`config.mk`:
```
export PLATFORM = asap7
export DESIGN_NAME = mem_interface
export DESIGN_NICKNAME = d
export VERILOG_FILES = /design/src/rtl/mem_if_pkg.sv /design/src/rtl/wait_timer.sv /design/src/rtl/mem_interface.sv
export SDC_FILE = /design/constraint.sdc
export NUM_CORES = 1
export LEC_CHECK = 0
export ABC_AREA = 0
export ABC_CLOCK_PERIOD_IN_PS = 200
export CAP_MARGIN = 10
export CORE_MARGIN = 1.2
export CORE_UTILIZATION = 60
export CORNER = BC
export CTS_CLUSTER_SIZE = 20
export DETAILED_ROUTE_END_ITERATION = 8
export DONT_BUFFER_PORTS = 1
export PLACE_DENSITY = 0.88
export SYNTH_ARGS = -nofsm -noshare
export SYNTH_HDL_FRONTEND = slang
export SYNTH_SLANG_ARGS = --single-unit
```
`constraint.sdc`:
```
# times in ps, capacitances in fF
create_clock -name clk -period 200 [get_ports clk]
set_clock_uncertainty 10 [all_clocks]
set_input_delay 30 -clock clk [delete_from_list [all_inputs] [get_ports clk]]
set_output_delay 30 -clock clk [all_outputs]
set_load 10 [all_outputs]
```
`src/rtl/mem_if_pkg.sv`:
```
`default_nettype none
// ============================================================================
// mem_if_pkg : shared state encoding and parameter defaults for mem_interface
// Revision   : 1.0
// ============================================================================
package mem_if_pkg;

  typedef enum logic [1:0] {
    IDLE  = 2'd0,
    READ  = 2'd1,
    WRITE = 2'd2,
    DONE  = 2'd3
  } state_t;

  localparam int DEF_ADDR_W  = 9;
  localparam int DEF_TIMEOUT = 15;

endpackage
`default_nettype wire

```
`src/rtl/wait_timer.sv`:
```
`default_nettype none
// ============================================================================
// wait_timer : counts cycles spent waiting for mem_ack; expired marks the last
//              allowed wait cycle
// Revision   : 1.0
// ============================================================================
module wait_timer #(
  parameter int TIMEOUT = mem_if_pkg::DEF_TIMEOUT
) (
  input  logic clk,
  input  logic clr,
  input  logic start,
  input  logic tick,
  output logic expired
);

  localparam int CW = (TIMEOUT > 1) ? $clog2(TIMEOUT + 1) : 1;
  localparam logic [CW-1:0] LAST = CW'(TIMEOUT - 1);

  logic [CW-1:0] count;

  // count is 0 in the first wait cycle, so LAST flags the TIMEOUT-th cycle
  assign expired = (count == LAST);

  always_ff @(posedge clk or negedge clr) begin
    if (!clr) begin
      count <= '0;
    end else if (start) begin
      count <= '0;
    end else if (tick && !expired) begin
      count <= count + 1'b1;
    end
  end

endmodule
`default_nettype wire

```
`src/rtl/mem_interface.sv`:
```
`default_nettype none
// ============================================================================
// mem_interface : MAR/MDR register pair with a read/write handshake FSM and
//                 a cycle-bounded wait for mem_ack
// Revision      : 1.0
// ============================================================================
module mem_interface
  import mem_if_pkg::*;
#(
  parameter int ADDR_W  = DEF_ADDR_W,
  parameter int TIMEOUT = DEF_TIMEOUT
) (
  input  logic              clk,
  input  logic              clr,
  input  logic [31:0]       bus_in,
  input  logic              mar_load,
  input  logic              mdr_load,
  input  logic              rd_req,
  input  logic              wr_req,
  input  logic [31:0]       mem_rdata,
  input  logic              mem_ack,
  output logic [ADDR_W-1:0] mem_addr,
  output logic [31:0]       mem_wdata,
  output logic              mem_rd,
  output logic              mem_wr,
  output logic [31:0]       mdr_out,
  output logic              busy,
  output logic              done,
  output logic              err
);

  state_t            state;
  logic [ADDR_W-1:0] mar;
  logic [31:0]       mdr;
  logic              err_q;
  logic              timer_start;
  logic              expired;

  assign timer_start = (state == IDLE) && (rd_req || wr_req);

  wait_timer #(.TIMEOUT(TIMEOUT)) u_wait_timer (
    .clk     (clk),
    .clr     (clr),
    .start   (timer_start),
    .tick    (busy),
    .expired (expired)
  );

  // Strobes come straight from the state register so reset kills them at once
  assign mem_rd    = (state == READ);
  assign mem_wr    = (state == WRITE);
  assign busy      = (state == READ) || (state == WRITE);
  assign done      = (state == DONE);
  assign err       = err_q;
  assign mem_addr  = mar;
  assign mem_wdata = mdr;
  assign mdr_out   = mdr;

  always_ff @(posedge clk or negedge clr) begin
    if (!clr) begin
      state <= IDLE;
      mar   <= '0;
      mdr   <= '0;
      err_q <= 1'b0;
    end else begin
      case (state)
        IDLE: begin
          err_q <= 1'b0;
          if (mar_load) mar <= bus_in[ADDR_W-1:0];
          if (mdr_load) mdr <= bus_in;
          if (rd_req)      state <= READ;
          else if (wr_req) state <= WRITE;
        end
        READ: begin
          if (mem_ack) begin
            mdr   <= mem_rdata;
            state <= DONE;
          end else if (expired) begin
            err_q <= 1'b1;
            state <= DONE;
          end
        end
        WRITE: begin
          if (mem_ack) begin
            state <= DONE;
          end else if (expired) begin
            err_q <= 1'b1;
            state <= DONE;
          end
        end
        DONE: begin
          err_q <= 1'b0;
          state <= IDLE;
        end
        default: state <= IDLE;
      endcase
    end
  end

endmodule
`default_nettype wire

```
### Word level (Yosys, flattened, before mapping)

Cells that the tools add are included.

* register bits: 48
* input bits: 71
* output and inout bits: 78
* logic and storage cells: 43

* reduce and logical (&&, ||, !) cells: 14
* muxes and demuxes: 13
* equal/unequal tests: 10
* $add $sub $neg: 1

Operators with widths (number)
* $mux 32: 2
* $pmux 32 s2: 1
* $mux 2: 4
* $mux 4: 2
* $ne 2x2->1 const B: 3
* $pmux 2 s3: 1
* $reduce_and 2->1: 3
* $add 4x1->4 const B: 1
* $eq 2x2->1 const B: 2
* $eq 4x4->1 const B: 1
* $reduce_bool 2->1: 2
* $reduce_or 2->1: 2
* $ne 3x1->1 const B: 1
* $ne 3x3->1 const B: 1
* $reduce_and 3->1: 1
* $eq 2x1->1 const B: 1
* $logic_and 1x1->1: 2
* $logic_not 2->1: 1
* $logic_or 1x1->1: 2
* $mux 1: 2
* $ne 2x1->1 const B: 1
* $pmux 1 s2: 1
* $logic_not 1->1: 1

### Logic depth before layout (Yosys ltp)

Gate-level depths: netlist of run 1.

* word-level depth: 5
* mapped depth: 6
* depth with buffers taken out: 5

### Hierarchy

Synthesis of run 1 repeated with hierarchy kept, for this count alone.

* cell total of the unflattened synthesis: 334
* area, all modules: 43.842 µm²

By module, submodules not included
* mem_interface: area each 40.532 µm², sequential area each 16.680 µm², cells each 308, instances 1
* wait_timer: area each 3.310 µm², sequential area each 1.516 µm², cells each 26, instances 1

### Worst setup path before layout of run 1

Ideal clock, no wire load.

* path type: reg2reg
* start: register state[0]
* end: register mdr[22] (netlist: mdr_out[22])
* setup slack: 24.9 ps
* cell stages (with the launch flop): 7
* period minus slack after synthesis: 175.1 ps
* path buffers: 2
* required time: 175.0 ps
* library setup time: 15.0 ps
* arrival: 150.1 ps
* path through: DFFASRHQNx1 > BUFx6f > INVx2 > AND2x4 > BUFx3 > OAI21x1 > AOI21x1

* word-level cells in the longest chain between the ends: 3
* elaborated cells between the ends (all ways): 7
* classes of those cells: eq/ne (3); mux (1); reduce/logical (3)

Ends and longest elaborated chain
* start: declaration: line mem_interface.sv:32 `state_t state;`
* start signal: assignment: line mem_interface.sv:61 `state <= IDLE;`
* start signal: assignment: line mem_interface.sv:71 `if (rd_req) state <= READ;`
* start signal: assignment: line mem_interface.sv:72 `else if (wr_req) state <= WRITE;`
* $eq 2x1->1 (*)
* via mem_rd: line mem_interface.sv:24 `output logic mem_rd,`
* $ne 2x2->1 (no source line) / $reduce_bool 2->1 (equally long branches)
* $reduce_and 3->1 (no source line)
* end signal: assignment: line mem_interface.sv:70 `if (mdr_load) mdr <= bus_in;`
* end signal: assignment: line mem_interface.sv:76 `mdr <= mem_rdata;`
* end: declaration: line mem_interface.sv:34 `logic [31:0] mdr;`

Mark *: on every way through the listed nets, which the timed path passes. The rest lies on a longest branch.
A chain may end at the register's enable or synchronous reset.

### Worst setup path after layout of run 1

* start: register state[0]
* end: register mdr[8] (netlist: mdr_out[8])

* word-level cells in the longest chain between the ends: 3
* elaborated cells between the ends (all ways): 7
* classes of those cells: eq/ne (3); mux (1); reduce/logical (3)

Ends and longest elaborated chain
* $eq 2x1->1 / $logic_not 2->1 (equally long branches): line mem_interface.sv:66 `case (state)`
* $ne 2x2->1 (no source line) / $reduce_bool 2->1 (equally long branches)
* $reduce_and 3->1 (no source line)

Parallel ways exist; a longest one is shown, timed or not.

==> results of run 1 <==
[synth_stat cells (all sizes together)]
library cell  count  area share [%]
AND2              3            0.75
AND3              4            0.81
AO21             12             2.5
AO22              1            0.31
AOI21            32             8.7
BUF              56              11
DFFASRHQN        48              42
INV              48             5.0
NAND2             5             1.0
NOR2             13             2.8
OA21             35             8.3
OAI21            32             8.7
OR3              34             6.9
OR4               2            0.47
TIEHI             1            0.10
XNOR2             1            0.41
XOR2              1            0.37
[cell usage in the layout (no fill, tap or decap), types with 2 or more instances in the layout]
cell / instances
AND2x2: 2
AND3x1: 4
AO21x1: 11
AOI21x1: 32
BUFx2: 94
BUFx3: 41
BUFx4f: 4
BUFx5: 2
BUFx6f: 7
DFFASRHQNx1: 48
INVx1: 45
INVx2: 3
NAND2x1: 5
NOR2x1: 12
OA21x2: 35
OAI21x1: 32
OR3x1: 34
OR4x1: 2
TIEHIx1: 48
[stage by stage]
step	worst slack [ps]	cells	cell area (um^2)
3_3_place_gp	19.4	428	46.8
3_5_place_dp	14.9	428	46.8
5_1_grt	-6.18	529	54.7
2_1_floorplan	24.9	375	45.0
4_1_cts	-4.69	517	53.6
6_report	-1.60	529	54.7
[layer usage]
| layer | up-vias | routed length (um) | global-route usage (%) |
|---|---|---|---|
| M6 | 0 | 0 | 0 |
| M1 | 1263 | - | - |
| M7 | - | 0 | 0 |
| M2 | 1794 | 316 | 19.7 |
| M4 | 90 | 135 | 4.85 |
| M5 | 0 | 71 | 4.37 |
| M3 | 295 | 502 | 20.3 |
[where the power goes]
group	switching, mW	internal (mW)
Sequential	0.117	0.624
Clock	0.118	0.0774
Combinational	1.79	0.848
[layout make-up]
class | instances | share of cell area, %
inverters | 48 | 3.92
tie cells | 48 | 3.84
well taps | 60 | 3.20
flip-flops and latches | 48 | 33.3
repair buffers | 142 | 21.4
clock buffers | 7 | 1.23
multi-input cells | 175 | 33.0
clock inverters | 1 | 0.133
[worst register-to-register path: cells and delay by family, from the launching register on]
kind | cells | stage delay [ps]
AOI/OAI and AO/OA | 3 | 71
and+or+nand+nor | 1 | 6
buffers and inverters | 3 | 50
DFF | 1 | 51
[timing repair]
action	4_1_cts	5_1_grt
setup endpoints to repair	3	40
hold buffers	80	8
pin swaps	1	1
endpoints found under the hold margin	92	8
gates resized for setup	4	9
setup buffers	2	4
[sequential cells by signal (all words and copies together), names as in the netlist]
signal / count
u_wait_timer.count: 4
state: 2
mem_addr: 9
mdr_out: 32
err: 1
[cells by family (layout without fill, tap and decap cells)]
logic type | Yosys count | after routing | synth area share [%]
AO/OA/AOI/OAI | 112 | 112 | 28.5
buffers and inverters | 104 | 198 | 15.6
AND/OR/NAND/NOR | 61 | 61 | 12.8
flip-flops | 48 | 48 | 42.3
XOR/XNOR | 2 | 2 | 0.780
other | 1 | 48 | 0.102
[how the worst max path moves through the flow]
| stage | startpoint | end | slack, ps | depth (start not counted) |
|---|---|---|---|---|
| after floorplan | state[0] | mdr_out[22] | 25 | 6 |
| after global placement | state[0] | mem_addr[7] | 19 | 4 |
| after detailed placement | state[0] | mdr_out[8] | 15 | 5 |
| after CTS | state[0] | busy | -5 | 4 |
| after global routing | state[0] | busy | -6 | 4 |
| final | state[0] | mdr_out[8] | -2 | 7 |
==> impl_metrics.env, run 1 <==
export IMPL_worstSkewPairLatency_ps=42
export IMPL_htree_depth=2
export IMPL_regArea_um2=18.2
export IMPL_cp_start_kind="flop"
export IMPL_report_final_slew_viol_count=0
export IMPL_fp_dieH_um=10.9
export IMPL_vdd_ir_drop_max_mv=19.4
export IMPL_ff2ff_setup_slack_ps=-2
export IMPL_multi_input_area_um2=18.1
export IMPL_critical_path_max_stage_delay_ps=51
export IMPL_synth_seq_area_share_pct=42.3
export IMPL_insertedDiodeCount=0
export IMPL_globalRouteTotalUtil_pct=10.1
export IMPL_power_per_cell_area_nw_per_um2=65400
export IMPL_crit_required_ps=219
export IMPL_max_slew_margin_pct=50.5
export IMPL_ys_types=24
export IMPL_layout_core_utilization_pct=80.7
export IMPL_worst_ep_arrival_time_ps=220
export IMPL_achievable_frequency_mhz=4960
export IMPL_tightestPinTransition_ps=158
export IMPL_num_io_pins=149
export IMPL_critical_path_top_delay_family="compound AO/OA/AOI/OAI gates"
export IMPL_critical_path_reg2reg_startpoint="state[0]"
export IMPL_min_to="mdr_out[28]"
export IMPL_place_gp_congestion=0.555
export IMPL_row_count=30
export IMPL_timing_final_crit_period_ps=202
export IMPL_power_static_leakage_nw=27.5
export IMPL_layout_drive_gt1_share_pct=41.4
export IMPL_rsz_0062_raised_after_global_routing="yes"
export IMPL_hold_violations=0
export IMPL_clockBufferDepth=2
export IMPL_layout_area_overhead_vs_synth_pct=27.3
export IMPL_fill_cells=297
export IMPL_clock_sinks=48
export IMPL_drt_iter0_markers=84
export IMPL_timing_hold_worst_path_depth=4
export IMPL_vias_per_cell=6.51
export IMPL_synth_ff_latch_count=48
export IMPL_timing_final_ws_setup_ps=-1.60
export IMPL_route_detailed_drc=0
export IMPL_worstPathCellList="BUFx6f -> BUFx3 -> NAND2x1 -> OA21x2 -> BUFx6f -> OA21x2 -> AOI21x1"
export IMPL_timing_hold_ws_ps=0.917
export IMPL_crit_reg2reg_capture="mdr_out[8]"
export IMPL_drtPass1Iterations=4
export IMPL_critical_path_buf_inv_count=3
export IMPL_nets=539
export IMPL_critical_path_slowest_cell="DFFASRHQNx1"
export IMPL_drv_cap=0
export IMPL_hold_path_startpoint="bus_in[28]"
export IMPL_wire_per_inst_um=1.94
export IMPL_yosys_warnings=1
export IMPL_grt_overflow_total=0
export IMPL_buffer_ports_inserted=0
export IMPL_rr_worst_depth=7
export IMPL_cts_clk_slew_worst_paths_ps=35
export IMPL_crit_path_kind="flop to flop"
export IMPL_failed_checks="setup timing"
export IMPL_worst_setup_path_end_kind="flop"
export IMPL_clockRootBuffer="BUFx2"
export IMPL_avgSynthCellArea_um2=0.131
export IMPL_setup_total_negative_slack_ps=-5.26
export IMPL_drt_wl_total_um=1030
export IMPL_total_power_mw=3.58
export IMPL_run_status="complete, but fails checks"
export IMPL_finalSetupViolations=5
export IMPL_mappedNetlistArea_um2=43.0
export IMPL_numCtsBuffers=5
export IMPL_wire_length_of_the_first_global_routing_pass_um=1570
export IMPL_vias=3442
export IMPL_route_antenna_remaining_nets=0
export IMPL_grt_max_degree=49
export IMPL_cts_tree="built"
export IMPL_die_w_um=10.9
export IMPL_syn_inst=328
export IMPL_max_fo_critical_path=32
export IMPL_initial_cell_density_of_the_core_pct=63.4
export IMPL_period_share_pct=101
export IMPL_floorplan_die_area_um2=118
export IMPL_grt_pass1_vias=3284
export IMPL_design_core_area_um2=67.8
export IMPL_holdCritPathClass="input port to flop"
export IMPL_detailedPlacementHpwl_um=697
No activity file was read; power rests on OpenSTA's default activity.
==> run 2: changes to the inputs <==
--- a/config.mk
+++ b/config.mk
@@ -5,7 +5,7 @@
 export SDC_FILE = /design/constraint.sdc
 export NUM_CORES = 1
 export LEC_CHECK = 0
-export ABC_AREA = 0
+export ABC_AREA = 1
 export ABC_CLOCK_PERIOD_IN_PS = 200
 export CAP_MARGIN = 10
 export CORE_MARGIN = 1.2
==> impl_metrics.env, run 2 <==
export IMPL_initial_cell_density_of_the_core_pct=62.7
export IMPL_floorplan_die_area_um2=122
export IMPL_place_gp_congestion=0.551
export IMPL_path_depth=8
export IMPL_report_final_slew_viol_count=0
export IMPL_drtPass1Iterations=4
export IMPL_cts_clk_slew_worst_paths_ps=35
export IMPL_vias=3831
export IMPL_ff2ff_setup_slack_ps=-4
export IMPL_synth_ff_latch_count=48
export IMPL_post_synth_most_frequent_cells="AOI21x1 (67), INVx1 (55), DFFASRHQNx1 (48)"
export IMPL_drt_wl_total_um=1230
export IMPL_numCtsBuffers=5
export IMPL_detailedPlacementHpwl_um=671
export IMPL_final_common_cell="BUFx2"
export IMPL_row_count=31
export IMPL_route_detailed_drc=0
export IMPL_critical_path_max_stage_delay_ps=52
export IMPL_setup_worst_path_end="mdr_out[7]"
export IMPL_htree_depth=2
export IMPL_period_share_pct=102
export IMPL_finalSetupViolations=14
export IMPL_holdCritPathClass="input port to async pin"
export IMPL_vias_per_cell=6.13
export IMPL_syn_inst=345
export IMPL_yosysTopAreaCell="DFFASRHQNx1"
export IMPL_max_slew_margin_pct=49.1
export IMPL_instances_no_fill=625
export IMPL_worst_setup_path_end_kind="flop"
export IMPL_rsz_0062_raised_after_global_routing="yes"
export IMPL_critical_path_slowest_cell="DFFASRHQNx1"
export IMPL_critical_path_reg2reg_startpoint="state[1]"
export IMPL_postSynth_topFlopCell="DFFASRHQNx1"
export IMPL_grt_overflow_total=0
export IMPL_clock_sinks=48
export IMPL_crit_path_kind="flop to flop"
export IMPL_fp_dieH_um=11.1
export IMPL_route_antenna_remaining_nets=0
export IMPL_wire_length_of_the_first_global_routing_pass_um=1630
export IMPL_crit_path_start="state[1]"
export IMPL_mappedNetlistArea_um2=45.0
export IMPL_crit_reg2reg_capture="mdr_out[7]"
export IMPL_total_power_mw=3.93
export IMPL_clockRootBuffer="BUFx2"
export IMPL_avgSynthCellArea_um2=0.131
export IMPL_wire_per_inst_um=1.97
export IMPL_yosys_warnings=1
export IMPL_synth_seq_area_share_pct=40.4
export IMPL_globalRouteTotalUtil_pct=10.3
export IMPL_power_per_cell_area_nw_per_um2=62600
export IMPL_layout_drive_gt1_share_pct=48.8
export IMPL_yosysMostFrequentCell="AOI21x1"
export IMPL_cp_start_kind="flop"
export IMPL_hold_violations=0
export IMPL_run_status="complete, but fails checks"
export IMPL_clockBufferDepth=2
export IMPL_worstSkewPairLatency_ps=43
export IMPL_worst_ep_arrival_time_ps=226
export IMPL_fill_cells=251
export IMPL_achievable_frequency_mhz=4900
export IMPL_worstPathCellList="BUFx3 -> BUFx3 -> NAND2x2 -> BUFx10 -> AND2x2 -> AOI21x1 -> BUFx2 -> AOI21x1"
export IMPL_num_io_pins=149
export IMPL_largest_register_ff_count=32
export IMPL_power_static_leakage_nw=33.1
export IMPL_crit_required_ps=222
export IMPL_ys_top_cells_by_area="DFFASRHQNx1 (40%), AOI21x1 (17%), NOR2x1 (6.6%)"
export IMPL_layout_common_cells="BUFx2 (158), AOI21x1 (67), INVx1 (53)"
export IMPL_critical_path_buf_inv_count=4
export IMPL_rr_worst_depth=8
export IMPL_timing_final_crit_period_ps=204
export IMPL_layout_core_utilization_pct=87.4
export IMPL_grt_max_degree=49
export IMPL_insertedDiodeCount=0
export IMPL_die_w_um=11.1
export IMPL_critical_path_top_delay_family="buffers and inverters"
export IMPL_preCtsSetupSlack_ps=3.93
export IMPL_synthDominantCellAreaShare_pct=40.4
export IMPL_design_core_area_um2=71.9
export IMPL_drv_cap=0
export IMPL_nets=633
export IMPL_setup_total_negative_slack_ps=-36.0
export IMPL_vdd_ir_drop_max_mv=16.2
export IMPL_synth_async_sr_flop_share_pct=100
export IMPL_tightestPinTransition_ps=163
export IMPL_drt_iter0_markers=52
export IMPL_ys_types=23
export IMPL_placed_cells=448
export IMPL_max_fo_critical_path=32
export IMPL_layout_area_overhead_vs_synth_pct=39.4
export IMPL_grt_pass1_vias=3421
export IMPL_failed_checks="setup timing"
export IMPL_timing_final_ws_setup_ps=-4.17
export IMPL_cts_tree="built"
export IMPL_buffer_ports_inserted=0
## run 2: what timing repair did
action                                  CTS  global route
gates cloned                              0             3
gates resized for setup                   5             8
hold buffers                            101            52
pin swaps                                 1             3
setup buffers                             4            10
endpoints found under the setup margin   12            34
endpoints found under the hold margin    93            32
## run 2: layout make-up
| class | count | area (um^2) | area share, % |
|---|---|---|---|
| Tie cell | 48 | 2.10 | 3.34 |
| Timing Repair Buffer | 212 | 17.6 | 28.1 |
| Clock inverter | 3 | 0.262 | 0.418 |
| Tap cell | 62 | 1.81 | 2.88 |
| Clock buffer | 5 | 0.365 | 0.581 |
| Sequential cell | 48 | 18.2 | 29.0 |
| Multi-Input combinational cell | 191 | 19.9 | 31.7 |
| Inverter | 56 | 2.52 | 4.02 |
## run 2: metal layers
| layer | wire length, um | global-route usage, % | share of wire, % | vias up |
|---|---|---|---|---|
| M1 | - | - | - | 1410 |
| M2 | 342 | 19.0 | 28 | 1951 |
| M3 | 666 | 22.9 | 54 | 369 |
| M4 | 155 | 4.44 | 13 | 101 |
| M5 | 66 | 3.86 | 5.4 | 0 |
| M6 | 0 | 0 | 0 | 0 |
| M7 | 0 | 0 | 0 | - |
## run 2: worst reg2reg max path: stages, from the launching register on
cell and delay [ps]:
DFFASRHQNx1 52, BUFx3 19, BUFx3 15, NAND2x2 11, BUFx10 20, AND2x2 33, AOI21x1 7, BUFx2 17
AOI21x1 8
## run 2: per-stage QoR
| stage | hold WS (ps) | cell area [um^2] |
|---|---|---|
| finish | 1.30 | 62.8 |
| global route | 0.441 | 62.8 |
| CTS | -4.00 | 57.1 |
| detailed placement | 4.24 | 48.6 |
| global placement | 4.19 | 48.6 |
| floorplan | 3.10 | 47.1 |
## run 2: how the worst min path moves through the flow
stage                    start                    end  cells past startpoint  slack [ps]
floorplan                  clr                    err                      0           3
global placement           clr  u_wait_timer.count[2]                      0           4
detailed placement         clr  u_wait_timer.count[1]                      0           4
CTS                 bus_in[17]            mdr_out[17]                      4          -4
global route         bus_in[8]            mem_addr[8]                      4         0.4
finish                     clr               state[0]                      1           1
## run 2: cell families after synthesis
| group | Yosys count | synth area share [%] |
|---|---|---|
| compound gates | 84 | 20.8 |
| xor+xnor | 2 | 0.712 |
| buf+inv | 105 | 15.5 |
| flops | 48 | 40.4 |
| other cells | 1 | 0.0971 |
| simple gates | 105 | 22.4 |
## run 2: where the power goes
part / switching (mW) / total [mW] / internal (mW)
sequential: 0.0728 / 0.711 / 0.639
combinational: 2.05 / 3.04 / 0.989
clock: 0.133 / 0.179 / 0.0459
